Note: the PDK is modified. The flow below ran on IHP SG13G2 with a modified .lib file, in which the cells' delays, pin capacitances and power were randomly rescaled. The results are therefore not those of the original IHP SG13G2. The other PDK files (.lef, .gds, wire RC) are unchanged.

==> config.mk <==
export PLATFORM = ihp-sg13g2
export DESIGN_NAME = mul_seq
export DESIGN_NICKNAME = d
export VERILOG_FILES = /design/src/rtl/mul_pkg.sv /design/src/rtl/mul_sign_conv.sv /design/src/rtl/mul_seq.sv
export SDC_FILE = /design/constraint.sdc
export NUM_CORES = 1
export LEC_CHECK = 0
export BUFFER_PORTS_ARGS = -buffer_cell sg13g2_buf_2
export CAP_MARGIN = 10
export CORE_MARGIN = 25
export CORE_UTILIZATION = 39
export CTS_CLUSTER_DIAMETER = 100
export DETAILED_ROUTE_END_ITERATION = 7
export HOLD_SLACK_MARGIN = 0.15
export LIB_FILES = /design/modified/sg13g2_stdcell_typ_1p20V_25C.lib
export PLACE_DENSITY_LB_ADDON = 0.3
export SYNTH_ARGS = -nofsm -noshare
export SYNTH_HDL_FRONTEND = slang
export SYNTH_SLANG_ARGS = --single-unit
==> constraint.sdc <==
create_clock -name clk -period 1.2 [get_ports clk]
set_clock_uncertainty 0.2 [all_clocks]
set_input_delay 0.18 -clock clk [delete_from_list [all_inputs] [get_ports clk]]
set_output_delay 0.18 -clock clk [all_outputs]
set_load 0.005 [all_outputs]
==> src/rtl/mul_pkg.sv <==
// -----------------------------------------------------------------------------
// mul_pkg
// Shared definitions for the sequential shift-add multiplier.
//   state_t : FSM state encoding (IDLE=0, CALC=1, DONE=2)
//   clog2   : ceil(log2(n)). The iteration counter uses clog2(WIDTH+1) bits
//             so that it can hold the value WIDTH itself.
// -----------------------------------------------------------------------------
package mul_pkg;

   typedef enum logic [1:0] {
      IDLE = 2'd0,
      CALC = 2'd1,
      DONE = 2'd2
   } state_t;

   function automatic int clog2(input int n);
      int r;
      int v;
      r = 0;
      v = n - 1;
      while (v > 0) begin
         r = r + 1;
         v = v >> 1;
      end
      return r;
   endfunction

endpackage

==> src/rtl/mul_sign_conv.sv <==
// -----------------------------------------------------------------------------
// mul_sign_conv
// Conditional two's-complement negation. Used both as an absolute-value stage
// (i_en = operand MSB) and as the final product negate (i_en = sign flag).
// Ports:
//   i_en : 1     negate when high, pass through when low
//   i_x  : WIDTH input value
//   o_y  : WIDTH i_en ? -i_x : i_x (mod 2^WIDTH)
// -----------------------------------------------------------------------------
module mul_sign_conv #(
   parameter int WIDTH = 4
) (
   input  logic             i_en,
   input  logic [WIDTH-1:0] i_x,
   output logic [WIDTH-1:0] o_y
);

   assign o_y = i_en ? (~i_x + WIDTH'(1)) : i_x;

endmodule

==> src/rtl/mul_seq.sv <==
// -----------------------------------------------------------------------------
// mul_seq
// Sequential shift-add multiplier, one partial-product bit per clock.
// Fixed latency of WIDTH cycles from the start edge to the done pulse; the
// registered product z holds its value until the next operation completes.
//
// Build option: define MUL_SIGNED_EN to add the abs/negate path so that the
// sgn input can select two's-complement operation per request. Without it,
// sgn is ignored and every operation is unsigned.
//
// Ports:
//   clk   : in  1        rising-edge clock
//   rst_n : in  1        asynchronous active-low reset
//   start : in  1        request, sampled only in IDLE or DONE
//   sgn   : in  1        signed operation (MUL_SIGNED_EN builds only)
//   a     : in  WIDTH    multiplicand, sampled with start
//   b     : in  WIDTH    multiplier, sampled with start
//   busy  : out 1        high while iterating
//   done  : out 1        one-cycle pulse when z is updated
//   z     : out 2*WIDTH  registered product
// -----------------------------------------------------------------------------
module mul_seq
   import mul_pkg::*;
#(
   parameter int WIDTH = 4
) (
   input  logic               clk,
   input  logic               rst_n,
   input  logic               start,
   input  logic               sgn,
   input  logic [WIDTH-1:0]   a,
   input  logic [WIDTH-1:0]   b,
   output logic               busy,
   output logic               done,
   output logic [2*WIDTH-1:0] z
);

   localparam int CW = clog2(WIDTH + 1);
   localparam int PW = 2 * WIDTH;

   state_t             r_state;
   logic [PW-1:0]      r_mcand;
   logic [PW-1:0]      r_acc;
   logic [WIDTH-1:0]   r_mplr;
   logic [CW-1:0]      r_cnt;
   logic               r_busy;
   logic               r_done;
   logic [PW-1:0]      r_z;

   logic [WIDTH-1:0]   w_a_mag;
   logic [WIDTH-1:0]   w_b_mag;
   logic [PW-1:0]      w_acc_next;
   logic [PW-1:0]      w_prod;
   logic               w_last;

   // Accumulator value after the current iteration; also feeds the output
   // register directly so the last partial product lands in z on the same edge.
   assign w_acc_next = r_mplr[0] ? (r_acc + r_mcand) : r_acc;
   assign w_last     = (r_cnt == CW'(1));

`ifdef MUL_SIGNED_EN
   logic r_sign;
   logic w_sign;

   // Magnitudes: |-2^(WIDTH-1)| wraps to 2^(WIDTH-1), which is exactly the
   // right unsigned value, so no extra bit is needed.
   mul_sign_conv #(.WIDTH(WIDTH)) u_abs_a (
      .i_en (sgn & a[WIDTH-1]),
      .i_x  (a),
      .o_y  (w_a_mag)
   );

   mul_sign_conv #(.WIDTH(WIDTH)) u_abs_b (
      .i_en (sgn & b[WIDTH-1]),
      .i_x  (b),
      .o_y  (w_b_mag)
   );

   assign w_sign = sgn & (a[WIDTH-1] ^ b[WIDTH-1]);

   mul_sign_conv #(.WIDTH(PW)) u_neg_p (
      .i_en (r_sign),
      .i_x  (w_acc_next),
      .o_y  (w_prod)
   );
`else
   logic w_unused_sgn;

   assign w_unused_sgn = sgn;
   assign w_a_mag      = a;
   assign w_b_mag      = b;
   assign w_prod       = w_acc_next;
`endif

   always_ff @(posedge clk or negedge rst_n) begin
      if (!rst_n) begin
         r_state <= IDLE;
         r_mcand <= '0;
         r_acc   <= '0;
         r_mplr  <= '0;
         r_cnt   <= '0;
         r_busy  <= 1'b0;
         r_done  <= 1'b0;
         r_z     <= '0;
`ifdef MUL_SIGNED_EN
         r_sign  <= 1'b0;
`endif
      end else begin
         case (r_state)
            IDLE, DONE: begin
               r_done <= 1'b0;
               if (start) begin
                  r_mcand <= {{WIDTH{1'b0}}, w_a_mag};
                  r_mplr  <= w_b_mag;
                  r_acc   <= '0;
                  r_cnt   <= CW'(WIDTH);
                  r_busy  <= 1'b1;
`ifdef MUL_SIGNED_EN
                  r_sign  <= w_sign;
`endif
                  r_state <= CALC;
               end else begin
                  r_state <= IDLE;
               end
            end

            CALC: begin
               r_acc   <= w_acc_next;
               r_mcand <= r_mcand << 1;
               r_mplr  <= r_mplr >> 1;
               r_cnt   <= r_cnt - CW'(1);
               if (w_last) begin
                  r_z     <= w_prod;
                  r_done  <= 1'b1;
                  r_busy  <= 1'b0;
                  r_state <= DONE;
               end
            end

            default: begin
               r_busy  <= 1'b0;
               r_done  <= 1'b0;
               r_state <= IDLE;
            end
         endcase
      end
   end

   assign busy = r_busy;
   assign done = r_done;
   assign z    = r_z;

endmodule

==> ihp-sg13g2_excerpts/config.mk <==
# Some lines of ihp-sg13g2/config.mk
# A value set with ?= is a default, which the design's own settings replace.
export DONT_USE_CELLS += \
sg13g2_lgcp_1 \
sg13g2_sighold \
sg13g2_slgcp_1 \
sg13g2_dfrbp_2
export MIN_ROUTING_LAYER    ?= Metal2
export MAX_ROUTING_LAYER    ?= Metal5
==> ihp-sg13g2_excerpts/tech.lef <==
# Some lines of ihp-sg13g2/lef/sg13g2_tech.lef
LAYER Metal1
  TYPE ROUTING ;
  DIRECTION HORIZONTAL ;
  PITCH 0.42 ;
  WIDTH 0.16 ;
END Metal1
LAYER Metal2
  TYPE ROUTING ;
  DIRECTION VERTICAL ;
  PITCH 0.48 ;
  WIDTH 0.20 ;
END Metal2
LAYER Metal3
  TYPE ROUTING ;
  DIRECTION HORIZONTAL ;
  PITCH 0.42 ;
  WIDTH 0.20 ;
END Metal3
LAYER Metal4
  TYPE ROUTING ;
  DIRECTION VERTICAL ;
  PITCH 0.48 ;
  WIDTH 0.20 ;
END Metal4
LAYER Metal5
  TYPE ROUTING ;
  DIRECTION HORIZONTAL ;
  PITCH 0.42 ;
  WIDTH 0.20 ;
END Metal5
# Some lines of ihp-sg13g2/lef/sg13g2_stdcell.lef
SITE CoreSite
  CLASS CORE ;
  SIZE 0.48 BY 3.78 ;
END CoreSite
==> ihp-sg13g2_excerpts/setRC.tcl <==
# Some lines of ihp-sg13g2/setRC.tcl
# Resistance in kohm and capacitance in pF, per um of wire. Final timing uses extracted values instead.
set_layer_rc -layer Metal2 -resistance 2.53519E-03 -capacitance 1.69121E-04
set_layer_rc -layer Metal3 -resistance 1.54329E-03 -capacitance 1.82832E-04
set_layer_rc -layer Metal4 -resistance 6.31424E-04 -capacitance 1.66454E-04
set_layer_rc -layer Metal5 -resistance 6.84051E-04 -capacitance 8.57431E-05
set_wire_rc -signal -resistance 2.07259E-03 -capacitance 1.73072E-04
set_wire_rc -clock -resistance 2.48603E-03 -capacitance 1.44812E-04
==> ihp-sg13g2_excerpts/modified/cells.lib <==
/* Modified .lib (not the original IHP SG13G2 values) */
/* Excerpt of the modified library that the flow read. Cells: for some kinds of gate, the type with
   the most instances after synthesis (run 1). It also covers part of the worst setup path after
   synthesis (run 1). Some of that path's arcs have their delay table, with only the index points
   near the path's slews and loads. Of an arc's conditions, only those that set its delay on the
   path are kept. The other tables are samples, cut to their first index points. Other cells,
   attributes and tables are omitted. */
/* /design/modified/sg13g2_stdcell_typ_1p20V_25C.lib (modified) */
library (sg13g2_stdcell_typ_1p20V_25C) {
  delay_model : table_lookup;
  capacitive_load_unit (1,pf);
  leakage_power_unit : "1pW";
  time_unit : "1ns";
  voltage_unit : "1V";
  nom_voltage : 1.2;
  power_lut_template (POWER_7x7ds1) {
    variable_1 : input_transition_time;
    variable_2 : total_output_net_capacitance;
  }
  lu_table_template (TIMING_DELAY_7x7ds1) {
    variable_1 : input_net_transition;
    variable_2 : total_output_net_capacitance;
  }
  power_lut_template (passive_POWER_7x1ds1) {
    variable_1 : input_transition_time;
  }
  cell (sg13g2_a21o_1) {
    area : 12.7008;
    pin (X) {
      direction : "output";
      function : "((A1*A2)+B1)";
      timing () {
        related_pin : "A2";
        timing_sense : positive_unate;
        timing_type : combinational;
        when : "!B1";
        cell_fall (TIMING_DELAY_7x7ds1) {
          index_1 ("0.0186, 0.0966");
          index_2 ("0.001, 0.0234");
          values ( \
            "0.109603, 0.179886", \
            "0.143666, 0.214667" \
          );
        }
      }
    }
    pin (A1) {
      direction : "input";
      capacitance : 0.0025817;
    }
    pin (A2) {
      direction : "input";
      capacitance : 0.00266697;
    }
    pin (B1) {
      direction : "input";
      capacitance : 0.00250005;
    }
  }
  cell (sg13g2_a22oi_1) {
    area : 10.8486;
    cell_leakage_power : 149.974;
    pin (Y) {
      direction : "output";
      function : "!((A1*A2)+(B1*B2))";
      internal_power () {
        related_pin : "B2";
        rise_power (POWER_7x7ds1) {
          index_1 ("0.0186, 0.0966, 0.174");
          index_2 ("0.001, 0.0234");
          values ( \
            "0.00174652, 0.00191144", \
            "0.00156779, 0.00175883", \
            "0.00160316, 0.00174573" \
          );
        }
      }
    }
    pin (A1) {
      direction : "input";
      capacitance : 0.00294843;
    }
    pin (A2) {
      direction : "input";
      capacitance : 0.00294091;
    }
    pin (B1) {
      direction : "input";
      capacitance : 0.00288598;
    }
    pin (B2) {
      direction : "input";
      capacitance : 0.00286462;
    }
  }
  cell (sg13g2_and2_1) {
    area : 9.072;
    cell_leakage_power : 206.415;
    pin (X) {
      direction : "output";
      function : "(A*B)";
      timing () {
        related_pin : "A";
        timing_sense : positive_unate;
        timing_type : combinational;
        cell_rise (TIMING_DELAY_7x7ds1) {
          index_1 ("0.0186, 0.0966, 0.174");
          index_2 ("0.001, 0.0234");
          values ( \
            "0.0477342, 0.097259", \
            "0.0709108, 0.121136", \
            "0.0861199, 0.13694" \
          );
        }
      }
    }
    pin (A) {
      direction : "input";
      capacitance : 0.00213575;
    }
    pin (B) {
      direction : "input";
      capacitance : 0.00213034;
    }
  }
  cell (sg13g2_buf_1) {
    area : 7.2576;
    cell_leakage_power : 138.999;
    pin (X) {
      direction : "output";
      function : "A";
      timing () {
        related_pin : "A";
        timing_sense : positive_unate;
        timing_type : combinational;
        cell_rise (TIMING_DELAY_7x7ds1) {
          index_1 ("0.0186, 0.0966");
          index_2 ("0.001, 0.0234");
          values ( \
            "0.0492039, 0.114162", \
            "0.0821446, 0.147736" \
          );
        }
      }
    }
    pin (A) {
      direction : "input";
      capacitance : 0.00230866;
    }
  }
  cell (sg13g2_dfrbpq_1) {
    area : 48.9888;
    cell_leakage_power : 561.568;
    pin (Q) {
      direction : "output";
      function : "IQ";
      timing () {
        related_pin : "CLK";
        timing_sense : non_unate;
        timing_type : rising_edge;
        cell_fall (TIMING_DELAY_7x7ds1) {
          index_1 ("0.0186, 0.0966");
          index_2 ("0.001, 0.0234, 0.039");
          values ( \
            "0.107999, 0.146383, 0.170612", \
            "0.134326, 0.172797, 0.197122" \
          );
        }
      }
    }
    pin (CLK) {
      direction : "input";
      capacitance : 0.00254811;
      internal_power () {
        rise_power (passive_POWER_7x1ds1) {
          index_1 ("0.0186, 0.0966, 0.174");
          values ( \
            "0.00883744, 0.0085284, 0.00854952" \
          );
        }
      }
    }
    pin (D) {
      direction : "input";
      capacitance : 0.00130605;
    }
    pin (RESET_B) {
      direction : "input";
      capacitance : 0.00467973;
    }
    ff (IQ,IQN) {
      clear : "RESET_B'";
      clocked_on : "CLK";
      next_state : "D";
    }
  }
  cell (sg13g2_inv_1) {
    area : 5.4432;
    cell_leakage_power : 89.4645;
    pin (Y) {
      direction : "output";
      function : "!(A)";
      timing () {
        related_pin : "A";
        timing_sense : negative_unate;
        timing_type : combinational;
        cell_rise (TIMING_DELAY_7x7ds1) {
          index_1 ("0.0186, 0.0966");
          index_2 ("0.001, 0.0234, 0.039");
          values ( \
            "0.0146009, 0.0602768, 0.0909773", \
            "0.0282817, 0.0904391, 0.122363" \
          );
        }
      }
    }
    pin (A) {
      direction : "input";
      capacitance : 0.00329757;
    }
  }
  cell (sg13g2_mux2_1) {
    area : 18.144;
    cell_leakage_power : 406.459;
    pin (X) {
      direction : "output";
      function : "(!S*A0)+(S*A1)";
      timing () {
        related_pin : "S";
        timing_sense : negative_unate;
        timing_type : combinational;
        when : "(A0 * !A1)";
        cell_fall (TIMING_DELAY_7x7ds1) {
          index_1 ("0.0186, 0.0966");
          index_2 ("0.001, 0.0234");
          values ( \
            "0.101183, 0.149419", \
            "0.125554, 0.173738" \
          );
        }
      }
    }
    pin (A0) {
      direction : "input";
      capacitance : 0.00228005;
    }
    pin (A1) {
      direction : "input";
      capacitance : 0.00236538;
    }
    pin (S) {
      direction : "input";
      capacitance : 0.00414125;
    }
  }
  cell (sg13g2_nand2_1) {
    area : 7.2576;
    cell_leakage_power : 107.244;
    pin (Y) {
      direction : "output";
      function : "!(A*B)";
      timing () {
        related_pin : "A";
        timing_sense : negative_unate;
        timing_type : combinational;
        cell_rise (TIMING_DELAY_7x7ds1) {
          index_1 ("0.0186, 0.0966");
          index_2 ("0.001, 0.0234");
          values ( \
            "0.0218093, 0.0833859", \
            "0.0419574, 0.124332" \
          );
        }
      }
    }
    pin (A) {
      direction : "input";
      capacitance : 0.00219331;
    }
    pin (B) {
      direction : "input";
      capacitance : 0.00226337;
    }
  }
  cell (sg13g2_nor2_1) {
    area : 7.2576;
    cell_leakage_power : 91.2159;
    pin (Y) {
      direction : "output";
      function : "!(A+B)";
      timing () {
        related_pin : "A";
        timing_sense : negative_unate;
        timing_type : combinational;
        cell_rise (TIMING_DELAY_7x7ds1) {
          index_1 ("0.0186, 0.0966, 0.174");
          index_2 ("0.001, 0.0234, 0.039");
          values ( \
            "0.029783, 0.122771, 0.186514", \
            "0.0465835, 0.144868, 0.208826", \
            "0.0557123, 0.164149, 0.228922" \
          );
        }
      }
    }
    pin (A) {
      direction : "input";
      capacitance : 0.00343597;
    }
    pin (B) {
      direction : "input";
      capacitance : 0.00329854;
    }
  }
  cell (sg13g2_o21ai_1) {
    area : 9.072;
    cell_leakage_power : 234.284;
    pin (Y) {
      direction : "output";
      function : "!((A1+A2)*B1)";
      timing () {
        related_pin : "A2";
        timing_sense : negative_unate;
        timing_type : combinational;
        cell_fall (TIMING_DELAY_7x7ds1) {
          index_1 ("0.0186, 0.0966");
          index_2 ("0.001, 0.0234");
          values ( \
            "0.029885, 0.101591", \
            "0.0475499, 0.128243" \
          );
        }
      }
      internal_power () {
        related_pin : "B1";
        rise_power (POWER_7x7ds1) {
          index_1 ("0.0186, 0.0966");
          index_2 ("0.001, 0.0234, 0.039");
          values ( \
            "0.00163983, 0.00213711, 0.00212973", \
            "0.00149133, 0.00190857, 0.0019463" \
          );
        }
      }
    }
    pin (A1) {
      direction : "input";
      capacitance : 0.0030344;
    }
    pin (A2) {
      direction : "input";
      capacitance : 0.00300654;
    }
    pin (B1) {
      direction : "input";
      capacitance : 0.00288867;
    }
  }
  cell (sg13g2_or2_1) {
    area : 9.072;
    pin (X) {
      direction : "output";
      function : "(A+B)";
      timing () {
        related_pin : "A";
        timing_sense : positive_unate;
        timing_type : combinational;
        cell_rise (TIMING_DELAY_7x7ds1) {
          index_1 ("0.174, 0.3294");
          index_2 ("0.001, 0.0234");
          values ( \
            "0.0892977, 0.140497", \
            "0.115663, 0.168303" \
          );
        }
      }
    }
    pin (A) {
      direction : "input";
      capacitance : 0.00246875;
    }
    pin (B) {
      direction : "input";
      capacitance : 0.00229712;
    }
  }
  cell (sg13g2_or3_1) {
    area : 12.7008;
    cell_leakage_power : 245.065;
    pin (X) {
      direction : "output";
      function : "(A+B+C)";
    }
    pin (A) {
      direction : "input";
      capacitance : 0.00259423;
    }
    pin (B) {
      direction : "input";
      capacitance : 0.00252763;
    }
    pin (C) {
      direction : "input";
      capacitance : 0.00240308;
    }
  }
  cell (sg13g2_xnor2_1) {
    area : 14.5152;
    cell_leakage_power : 218.139;
    pin (Y) {
      direction : "output";
      function : "!(A^B)";
      timing () {
        related_pin : "A";
        timing_sense : non_unate;
        timing_type : combinational;
        cell_rise (TIMING_DELAY_7x7ds1) {
          index_1 ("0.0186, 0.0966");
          index_2 ("0.001, 0.0234, 0.039");
          values ( \
            "0.0462367, 0.158453, 0.234895", \
            "0.0696471, 0.185796, 0.262547" \
          );
        }
      }
    }
    pin (A) {
      direction : "input";
      capacitance : 0.00640884;
    }
    pin (B) {
      direction : "input";
      capacitance : 0.00580067;
    }
  }
}
The following results are with the modified .lib, not the original.
### Yosys cells after proc, flatten, opt, wreduce, memory -nomap -nowiden

Cells that the tools add are included.

* register bits after elaboration: 35

* $add $sub $neg: 2
* equal/unequal tests: 5
* muxes and demuxes: 17
* reductions and logical operators: 6

Operator list (count)
* 8-bit one-hot mux with 2 select lines: 2
* 8-bit two-way mux: 3
* 8-bit adder: 1
* 4-bit one-hot mux with 2 select lines: 1
* 3-bit one-hot mux with 2 select lines: 1
* 2-bit AND reduction: 3
* 1-bit two-way mux: 5
* 4-bit two-way mux: 1
* 2-bit != test (second input constant): 2
* 2-bit one-hot mux with 2 select lines: 1
* 3-bit by 1-bit == test with 1-bit output (second input constant): 1
* 3-bit two-way mux: 1
* 3-bit by 1-bit subtractor with 3-bit output (second input constant): 1
* 2-bit by 1-bit == test with 1-bit output (second input constant): 1
* 2-bit == test (second input constant): 1
* 2-bit logical NOT: 1
* 2-bit two-way mux: 1
* 1-bit one-hot mux with 2 select lines: 1
* 2-bit nonzero test: 1
* 2-bit OR reduction: 1

### Depth between registers and ports, before layout

Gate-level depths: netlist (run 1).

* word-level depth: 4
* depth in mapped cells: 7
* gate-level depth less buffers: 7

### Least setup slack after synthesis (run 1)

OpenSTA, ideal clock, no wires.

* kind: register to register
* start: reg r_acc[0]
* end: reg r_acc[5]
* arrival: 907 ps
* data required time: 917 ps
* setup slack: 10 ps
* cell stages (with the launch flop): 7
* path buffers: 0
* cell sequence: dfrbpq_1 > a21o_1 > a221oi_1 > or2_1 > o21ai_1 > mux2_1 > mux2_1

* cells in the longest elaborated chain, start to end: 3

Ends and longest elaborated chain
* from (decl): line mul_seq.sv:43 `logic [PW-1:0] r_acc;`
* from (signal assigned): line mul_seq.sv:128 `r_acc <= w_acc_next;`
* 8-bit adder: line mul_seq.sv:58 `assign w_acc_next = r_mplr[0] ? (r_acc + r_mcand) : r_acc;`
* 8-bit two-way mux: line mul_seq.sv:58
* 8-bit one-hot mux with 2 select lines: line mul_seq.sv:109 `case (r_state)`

Every way passes these cells.
A chain may end at the register's enable or synchronous reset.

### Worst setup path after layout (run 1)

* start: reg r_mcand[0]
* end: reg r_acc[5]

* cells in the longest elaborated chain, start to end: 3

Ends and longest elaborated chain
* from (decl): line mul_seq.sv:42 `logic [PW-1:0] r_mcand;`
* from (signal assigned): line mul_seq.sv:113 `r_mcand <= {{WIDTH{1'b0}}, w_a_mag};`
* from (signal assigned): line mul_seq.sv:129 `r_mcand <= r_mcand << 1;`
* 8-bit adder: line mul_seq.sv:58
* 8-bit two-way mux: line mul_seq.sv:58
* 8-bit one-hot mux with 2 select lines: line mul_seq.sv:109

Every way passes these cells.

### Cells and area after synthesis (run 1), for the excerpt's cell types

Instances and area
* dfrbpq_1: count 34, area of all instances 1665.6 um^2
* o21ai_1: count 31, area of all instances 281.2 um^2
* nand2_1: count 21, area of all instances 152.4 um^2
* inv_1: count 20, area of all instances 108.9 um^2
* nor2_1: count 18, area of all instances 130.6 um^2
* a22oi_1: count 15, area of all instances 162.7 um^2
* a21o_1: count 9, area of all instances 114.3 um^2
* mux2_1: count 6, area of all instances 108.9 um^2
* xnor2_1: count 6, area of all instances 87.1 um^2
* buf_1: count 5, area of all instances 36.3 um^2
* and2_1: count 4, area of all instances 36.3 um^2
* or3_1: count 2, area of all instances 25.4 um^2
* or2_1: count 1, area of all instances 9.1 um^2
* types not in the excerpt (16): count 51, area of all instances 526.2 um^2
* total: count 223, area of all instances 3445.0 um^2

### Worst setup path after synthesis (run 1), arc by arc

OpenSTA, ideal clock, no wires.

* kind: register to register
* clock arrival at the launching flip-flop: 0.0000 ns

Arc by arc
* dfrbpq_1: arc CLK -> Q, edges rise -> fall, input slew 0.0000 ns, fanout 5, load capacitance 0.0166 pF, arc delay 0.1284 ns
* a21o_1: arc A2 -> X, edges fall -> fall, input slew 0.0414 ns, fanout 2, load capacitance 0.0057 pF, arc delay 0.1342 ns
* a221oi_1: arc A2 -> Y, edges fall -> rise, input slew 0.0386 ns, fanout 5, load capacitance 0.0144 pF, arc delay 0.2678 ns
* or2_1: arc A -> X, edges rise -> rise, input slew 0.2681 ns, fanout 1, load capacitance 0.0032 pF, arc delay 0.1103 ns
* o21ai_1: arc A2 -> Y, edges rise -> fall, input slew 0.0249 ns, fanout 3, load capacitance 0.0094 pF, arc delay 0.0583 ns
* mux2_1: arc S -> X, edges fall -> rise, input slew 0.0569 ns, fanout 1, load capacitance 0.0042 pF, arc delay 0.1035 ns
* mux2_1: arc S -> X, edges rise -> fall, input slew 0.0268 ns, fanout 1, load capacitance 0.0013 pF, arc delay 0.1044 ns

* arrival: 0.9070 ns
* data required time: 0.9170 ns
* setup slack: 0.0099 ns

The following results are with the modified .lib, not the original.
==> flow_summary.ini, run 1 <==
[setup_path]
reg2reg_from = r_mcand[0]
rr_endpoint = r_acc[5]
worst-r2r-cell-count = 7
worstSetupStartpointType = flop
crit_type = flop to flop
r2r_slack_ns = -0.006
critPathRequiredTime_ns = 1.14
cp_data_arrival_time_ns = 1.15
end_kind = flop
cp_max_fo = 5

[final_layout]
fin_util_pct = 55.3
layout_commonest_cell = dlygate4sd3_1
final_nets = 334
layout-drive-gt1-share_pct = 15.0
area_growth_pct = 35.5
layout_common_cells = dlygate4sd3_1, buf_2, dfrbpq_1
final_cell_area_sq_um = 4670
fin_cells = 326
antenna_cells = 0

[detailed_routing]
drc = 0
wl_per_cell_um = 22.3
vias = 1927
route.antenna.remaining_nets = 0
finalWirelength_mm = 7.27
drt_iter0_drc = 141
routed_via_density = 5.91
firstDrtPassIters = 4

[place]
place_inst = 270
port_buffers = 20
gp_congestion = 0.460
hpwlAfterDp_mm = 4.87
place_area_sq_um = 3810

[worst_hold_path]
hold_depth = 3
holdPathEnd = r_mcand[3]
hold_class = flop to flop
hold_path.startpoint = r_mcand[3]

[yosys]
ys_seq_elements = 34
synth_cell_types = 29
syn-num-nets = 235
seq_area_frac_synth_pct = 48.3
yosys_warnings = 1
syn_area_sq_um = 3450
syn_avg_cell_area_sq_um = 15.5
ys.flop_type = dfrbpq_1
synth_cells = 223

[power]
vdd_drop_max_uv = 7320
leakage_nw = 480
p_total_mw = 4.28
powerDensity_nw_per_um2 = 916

[run_status]
failed_checks = setup timing
outcome = finished, violations left

[clock_tree]
cts_tree = built
cts_hold_buf = 40
cts-root-buf = buf_4
clk_pin_slew_worst_paths_ns = 0.04
cts.path.max_buffers = 2
clock_sinks = 34
cts_buffers = 9
cts-htree-levels = 3
clock_latency_ns = 0.23

[timing]
timing.fmax_mhz = 830
slew_headroom_pct = 89.2
drv_fanout = 0
maxSlewViolCount = 0
period_share_pct = 100
setup_viol = 1
final.setup.worst_slack_ns = -0.00552
rsz0062_at_grt = yes
hold_viol = 0
worst_pin_slew_ns = 0.271
period_needed_ns = 1.21
holdWs_ns = 0.129

[die]
core-area_sq_um = 8450
initial_utilization_pct = 40.8
ios = 22
tapCellCount = 0
die-area_sq_um = 20700
placementRows = 24
fp.dieH_um = 144
die_w_um = 144

[global_route]
track_usage_pct = 5.26
overflow = 0
grt_pass1_vias = 1917
gr-max-usage-layer = Metal2
grt.metal2_usage_pct = 13.0
grt_max_degree = 9
grt_pass1_wl_mm = 11.9
metal4_usage_pct = 0.252
use_metal3_pct = 8.39
antenna_found_initial = 0

[job]
max_cap_violations = 0
==> how the worst max path moves through the flow <==
stage                from       end  slack (ns)  cells past startpoint
6_report       r_mcand[0]  r_acc[5]      -0.006                      7
5_1_grt        r_mcand[0]  r_acc[6]       -0.06                      7
4_1_cts        r_mcand[3]  r_acc[6]       0.002                      7
3_5_place_dp     r_acc[0]  r_acc[6]      -0.003                      7
3_3_place_gp     r_acc[0]      z[6]        0.02                      6
2_1_floorplan    r_acc[0]  r_acc[5]        0.01                      6
==> metal layers <==
layer   vias up  wire length (um)  part of all wire, %
Metal4        3               232                  3.2
Metal5        -                12                 0.17
Metal1     1012                 -                    -
Metal3       47              3260                   45
Metal2      865              3770                   52
==> critical path: stages (launching register included) <==
cell      delay, ns
dfrbpq_2       0.13
a21o_1         0.14
a221oi_1       0.16
buf_2          0.14
or2_1          0.06
o21ai_1        0.08
mux2_1         0.11
mux2_1         0.11
==> area by class of cell <==
cell class,count,area [sq um]
flip-flops and latches,34,1670
fillers,465,3780
repair buffers,97,1120
multi-input cells,160,1590
inverters,20,109
clock buffers,15,185
==> kinds of logic after synthesis <==
logic type / Yosys count / share of synthesized area, %
AND/OR/NAND/NOR: 81 / 20.1
buffers and inverters: 29 / 5.85
flip-flops: 34 / 48.3
multiplexers: 6 / 3.16
AO/OA/AOI/OAI: 66 / 19.6
XOR/XNOR: 7 / 2.95
==> registers in the layout, indices dropped and copies added, names as in the netlist <==
signal,count
busy,1
r_acc,8
z,8
r_mcand,8
r_mplr,4
r_cnt,3
r_state,2
==> metrics by stage <==
stage	setup WS, ns	setup TNS [ns]
finish	-0.00552	-0.00552
global route	-0.0595	-0.269
CTS	0.00185	0
detailed placement	-0.00302	-0.00302
global placement	0.0163	0
floorplan	0.00993	0
==> power by group <==
part / switching [mW] / internal (mW)
Combinational: 1.04 / 0.767
Clock: 0.277 / 0.240
Sequential: 0.197 / 1.76
==> cell usage after synthesis, types with 2 or more instances <==
library cell  number  area, sq um
dfrbpq_1          34         1670
o21ai_1           31          281
nand2_1           21          152
inv_1             20          109
nor2_1            18          131
a22oi_1           15          163
nor3_1            12          109
a21o_1             9          114
a21oi_1            8         72.6
nand3_1            7         63.5
mux2_1             6          109
nand2b_1           6         54.4
xnor2_1            6         87.1
buf_1              5         36.3
and2_1             4         36.3
nand4_1            3         32.7
nor2b_1            3         27.2
a221oi_1           2         29.0
buf_2              2         18.1
or3_1              2         25.4
==> timing repair <==
| action | 4_1_cts | 5_1_grt |
|---|---|---|
| hold endpoints to repair | 41 | 4 |
| gates cloned | 0 | 0 |
| setup buffers | 0 | 1 |
| pin swaps | 3 | 8 |
| resized for setup | 1 | 6 |
| endpoints found under the setup margin | 3 | 14 |
Note: power is estimated with default switching activity, not from simulation.
==> run 2, diff against run 1 <==
--- a/config.mk
+++ b/config.mk
@@ -5,8 +5,9 @@
 export SDC_FILE = /design/constraint.sdc
 export NUM_CORES = 1
 export LEC_CHECK = 0
-export BUFFER_PORTS_ARGS = -buffer_cell sg13g2_buf_2
+export BUFFER_PORTS_ARGS = -buffer_cell sg13g2_buf_1
 export CAP_MARGIN = 10
+export CORE_ASPECT_RATIO = 1.5
 export CORE_MARGIN = 25
 export CORE_UTILIZATION = 39
 export CTS_CLUSTER_DIAMETER = 100
@@ -14,6 +15,7 @@
 export HOLD_SLACK_MARGIN = 0.15
 export LIB_FILES = /design/modified/sg13g2_stdcell_typ_1p20V_25C.lib
 export PLACE_DENSITY_LB_ADDON = 0.3
+export SKIP_LAST_GASP = 1
 export SYNTH_ARGS = -nofsm -noshare
 export SYNTH_HDL_FRONTEND = slang
 export SYNTH_SLANG_ARGS = --single-unit
The following results are with the modified .lib, not the original.
==> run 2 against run 1 <==
The flow still finishes with violations (setup timing). Largest power group unchanged. Sequential share of layout area is 1.1 points lower. First-iteration DRC count shrank 23%. Clock power is 1% higher. Die area rose by 0.93%. Power up 1.5%.
==> flow_summary.ini, run 2 (synthesis gave the netlist of run 1 again) <==
[detailed_routing]
finalWirelength_mm = 7.34
wl_per_cell_um = 22.2
routed_via_density = 5.86
wl_metal4_um = 267
wl_metal3_mm = 2.74
firstDrtPassIters = 4
maxUsedRoutingLayer = Metal4
drc = 0
route.antenna.remaining_nets = 0
vias = 1941
drt_iter0_drc = 109
metal2Wirelength_mm = 4.33

[clock_tree]
cts_buffers = 9
clk_pin_slew_worst_paths_ns = 0.04
cts-htree-levels = 3
clock_latency_ns = 0.23
cts_tree = built
cts.path.max_buffers = 2
clock_sinks = 34
cts-root-buf = buf_4

[setup_path]
cp_max_fo = 5
crit_type = flop to flop
cp_data_arrival_time_ns = 1.17
critPathRequiredTime_ns = 1.15
rr_endpoint = r_acc[5]
r2r_slack_ns = -0.02
worst-r2r-cell-count = 7
end_kind = flop
worstSetupStartpointType = flop
reg2reg_from = r_mcand[0]

[power]
swShare_pct = 35.3
sequentialPowerShare_pct = 45.1
leakage_nw = 474
vdd_drop_max_uv = 5790
switchingPower_mw = 1.53
p_int_mw = 2.81
p_clk_share_pct = 12.1
powerDensity_nw_per_um2 = 902
p_comb_share_pct = 42.8

[place]
hpwlAfterDp_mm = 4.98
place_inst = 269
port_buffers = 20
gp_congestion = 0.475

[timing]
drv_fanout = 0
rsz0062_at_grt = yes
final.setup.worst_slack_ns = -0.0175
worst_pin_slew_ns = 0.318
holdWs_ns = 0.136
period_share_pct = 101
hold_viol = 0
timing.fmax_mhz = 821
maxSlewViolCount = 0
period_needed_ns = 1.22
setup_viol = 2
setup_tns_ns = -0.0234
slew_headroom_pct = 87.3

[worst_hold_path]
hold_class = flop to flop
hold_path.startpoint = r_state[0]
hold_depth = 3
holdPathEnd = r_cnt[2]

[global_route]
grt_max_degree = 9
overflow = 0
track_usage_pct = 5.35
grt_pass1_wl_mm = 12.4
grt_pass1_vias = 1983
antenna_found_initial = 0

[die]
placementRows = 30
tapCellCount = 0
die_w_um = 127
initial_utilization_pct = 40.1
fp.dieH_um = 165
core-area_sq_um = 8600
ios = 22
die-area_sq_um = 20900

[final_layout]
antenna_cells = 0
layout-drive-gt1-share_pct = 11.5
area_growth_pct = 39.8
fin_cells = 331
layout_commonest_cell = dlygate4sd3_1
layout_common_cells = dlygate4sd3_1, buf_1, dfrbpq_1
final_nets = 339

[run_status]
failed_checks = setup timing
outcome = finished, violations left

[job]
max_cap_violations = 0
==> run 2: cell types whose count changed in the layout (fill, tap and decap cells not counted), sizes merged <==
cell	change
dlygate4sd3	+6
buf	-1
==> run 2: what timing repair did <==
item | CTS | global route
pin swaps | 3 | 6
endpoints found under the hold margin | 34 | 0
cloned | 0 | 0
hold buffers | 47 | 0
setup endpoints to repair | 3 | 19
setup buffers | 0 | 1
gates resized for setup | 2 | 9
==> run 2: final cells by class <==
| class | count | area, sq um |
|---|---|---|
| multi-input cells | 160 | 1590 |
| clock buffers | 15 | 185 |
| fillers | 502 | 3780 |
| repair buffers | 102 | 1260 |
| flip-flops and latches | 34 | 1670 |
| inverters | 20 | 111 |
==> run 2: power groups by stage <==
stage,Sequential (mW),Combinational [mW],Clock [mW]
after global routing,2.01,2.11,0.582
after detailed placement,2.01,1.39,0
final,1.96,1.86,0.524
after CTS,1.95,1.85,0.532
after global placement,2.00,1.34,0
after floorplan,1.97,0.898,0
==> run 2: worst max path at each step <==
stage / from / to / slack, ns / depth (start not counted)
detailed placement: r_acc[0] / r_acc[6] / -0.005 / 7
global placement: r_acc[0] / z[6] / -0.004 / 6
CTS: r_mcand[0] / r_acc[6] / 0.003 / 7
global route: r_mcand[0] / r_acc[6] / -0.07 / 7
finish: r_mcand[0] / r_acc[5] / -0.02 / 7
floorplan: r_acc[0] / r_acc[5] / 0.01 / 6
==> run 2: per-layer routing <==
| layer | up-vias | global-route usage, % |
|---|---|---|
| Metal5 | - | 0 |
| Metal4 | 0 | 0 |
| Metal3 | 58 | 6.68 |
| Metal2 | 866 | 15.9 |
| Metal1 | 1017 | - |
==> run 2: through the flow <==
step	utilization, %	setup slack, ns	power (mW)	area (sq um)
finish	56.0	-0.0175	4.34	4820
global placement	44.8	-0.00352	3.35	3850
CTS	55.9	0.00264	4.33	4810
floorplan	-	0.00993	2.86	3450
detailed placement	44.8	-0.00455	3.40	3850
global route	56.0	-0.0723	4.71	4820
==> run 2: worst max-delay path, stage by stage, from the launching register on <==
cell	delay, ns
dfrbpq_1	0.13
a21o_1	0.14
a221oi_1	0.17
buf_2	0.14
or2_1	0.06
o21ai_1	0.08
mux2_1	0.11
mux2_1	0.11
==> run 3, diff against run 2 <==
--- a/config.mk
+++ b/config.mk
@@ -14,6 +14,7 @@
 export DETAILED_ROUTE_END_ITERATION = 7
 export HOLD_SLACK_MARGIN = 0.15
 export LIB_FILES = /design/modified/sg13g2_stdcell_typ_1p20V_25C.lib
+export MAX_ROUTING_LAYER = Metal4
 export PLACE_DENSITY_LB_ADDON = 0.3
 export SKIP_LAST_GASP = 1
 export SYNTH_ARGS = -nofsm -noshare
The following results are with the modified .lib, not the original.
==> run 3 against run 2 <==
The run still ends with setup timing unresolved. Worst setup slack about the same. Sequential power barely moved. Worst hold slack about the same. Final area stayed put. Register-to-register slack barely moved. Die area did not move. Via count is 0.10% higher. Power fell by 0.13%. Combinational power is essentially flat.
==> flow_summary.ini, run 3 (synthesis gave the netlist of run 1 again) <==
[run_status]
outcome = finished, violations left
failed_checks = setup timing

[clock_tree]
cts_buffers = 9
cts.path.max_buffers = 2
clock_latency_ns = 0.23
cts-htree-levels = 3
clk_pin_slew_worst_paths_ns = 0.04
cts-root-buf = buf_4
cts_tree = built
clock_sinks = 34

[setup_path]
crit_path_start = r_mcand[0]
worst-r2r-cell-count = 7
cp_max_fo = 5
rr_endpoint = r_acc[5]
critPathRequiredTime_ns = 1.15
critical_path.slowest_cell = a221oi_1
path_cells = a21o_1, a221oi_1, buf_2, or2_1, o21ai_1, mux2_1, mux2_1
max_stage_delay_ns = 0.17
crit_type = flop to flop
end_kind = flop
cp_data_arrival_time_ns = 1.17
cpMostUsedCell = mux2_1
r2r_slack_ns = -0.02
reg2reg_from = r_mcand[0]
critPathCapture = r_acc[5]
worstSetupStartpointType = flop

[worst_hold_path]
hold_class = flop to flop
hold_depth = 2
hold_path.startpoint = r_acc[5]

[power]
powerDensity_nw_per_um2 = 900
vdd_drop_max_uv = 5780
leakage_nw = 474

[timing]
hold_viol = 0
period_share_pct = 101
rsz0062_at_grt = yes
holdWs_ns = 0.136
setup_tns_ns = -0.0200
period_needed_ns = 1.22
slew_headroom_pct = 87.3
setup_viol = 2
timing.fmax_mhz = 822
maxSlewViolCount = 0
final.setup.worst_slack_ns = -0.0171
worst_pin_slew_ns = 0.318
drv_fanout = 0

[global_route]
antenna_found_initial = 0
grt_max_degree = 9
track_usage_pct = 7.43
grt_pass1_vias = 2007
overflow = 0
grt_pass1_wl_mm = 12.4

[place]
place_inst = 269
dpl_worst_slack_ns = -0.00455
gp_congestion = 0.584
port_buffers = 20
hpwlAfterDp_mm = 4.98

[die]
initial_utilization_pct = 40.1
ios = 22
fp.dieH_um = 165
tapCellCount = 0
placementRows = 30
core-area_sq_um = 8600
die_w_um = 127
die-area_sq_um = 20900

[final_layout]
fin_cells = 331
final_nets = 339
layout_commonest_cell = dlygate4sd3_1
layout_common_cells = dlygate4sd3_1, buf_1, dfrbpq_1
layout-drive-gt1-share_pct = 11.5
fillerInstances = 502
area_growth_pct = 39.8
antenna_cells = 0

[detailed_routing]
drt_iter0_drc = 119
wl_per_cell_um = 22.0
firstDrtPassIters = 4
vias = 1943
route.antenna.remaining_nets = 0
drc = 0
finalWirelength_mm = 7.29
routed_via_density = 5.87

[job]
max_cap_violations = 0
run 3: cell counts in the layout (fill, tap and decap cells not counted):
No cell type changed its count.
run 3: worst min path at each step:
stage                       endpoint  slack, ns
after floorplan                 z[1]     -0.008
after global placement          z[4]     -0.007
after detailed placement        z[0]     -0.005
after CTS                 r_mcand[4]       0.15
after global routing        r_cnt[2]       0.15
final                       r_acc[5]       0.14
run 3: per-stage QoR:
stage / utilization, % / area, sq um / power [mW]
5_1_grt: 56.0 / 4820 / 4.70
3_3_place_gp: 44.8 / 3850 / 3.35
6_report: 56.0 / 4820 / 4.34
3_5_place_dp: 44.8 / 3850 / 3.40
4_1_cts: 55.9 / 4810 / 4.33
2_1_floorplan: - / 3450 / 2.86
run 3: where the power goes:
part / switching (mW) / internal, mW
Sequential: 0.198 / 1.76
Combinational: 1.04 / 0.811
Clock: 0.282 / 0.240
run 3: area by class of cell:
class                   instances  area [sq um]  area share [%]
repair buffers                102          1260            26.1
multi-input cells             160          1590            33.0
flip-flops and latches         34          1670            34.7
inverters                      20           111            2.30
clock buffers                  15           185            3.84
run 3: what timing repair did:
item / in CTS / in global routing
pin swaps: 3 / 6
resized for setup: 2 / 9
endpoints found under the setup margin: 3 / 19
hold buffers: 47 / 0
setup buffers: 0 / 1
endpoints found under the hold margin: 34 / 0
gates cloned: 0 / 0
run 3: per-layer routing:
layer	vias up	routed length, um	share of wire (%)	global-route usage [%]
Metal1	1017	-	-	-
Metal2	880	4340	60	15.8
Metal3	46	2750	38	6.68
Metal4	0	199	2.7	0
Metal5	-	0	0	-
run 3: worst max-delay path: cells and delay by family (launching register included):
family / cells / cell delay (ns)
buffers and inverters: 1 / 0.14
flip-flops: 1 / 0.13
multiplexers: 2 / 0.22
AND/OR/NAND/NOR: 1 / 0.06
AO/OA/AOI/OAI: 3 / 0.38
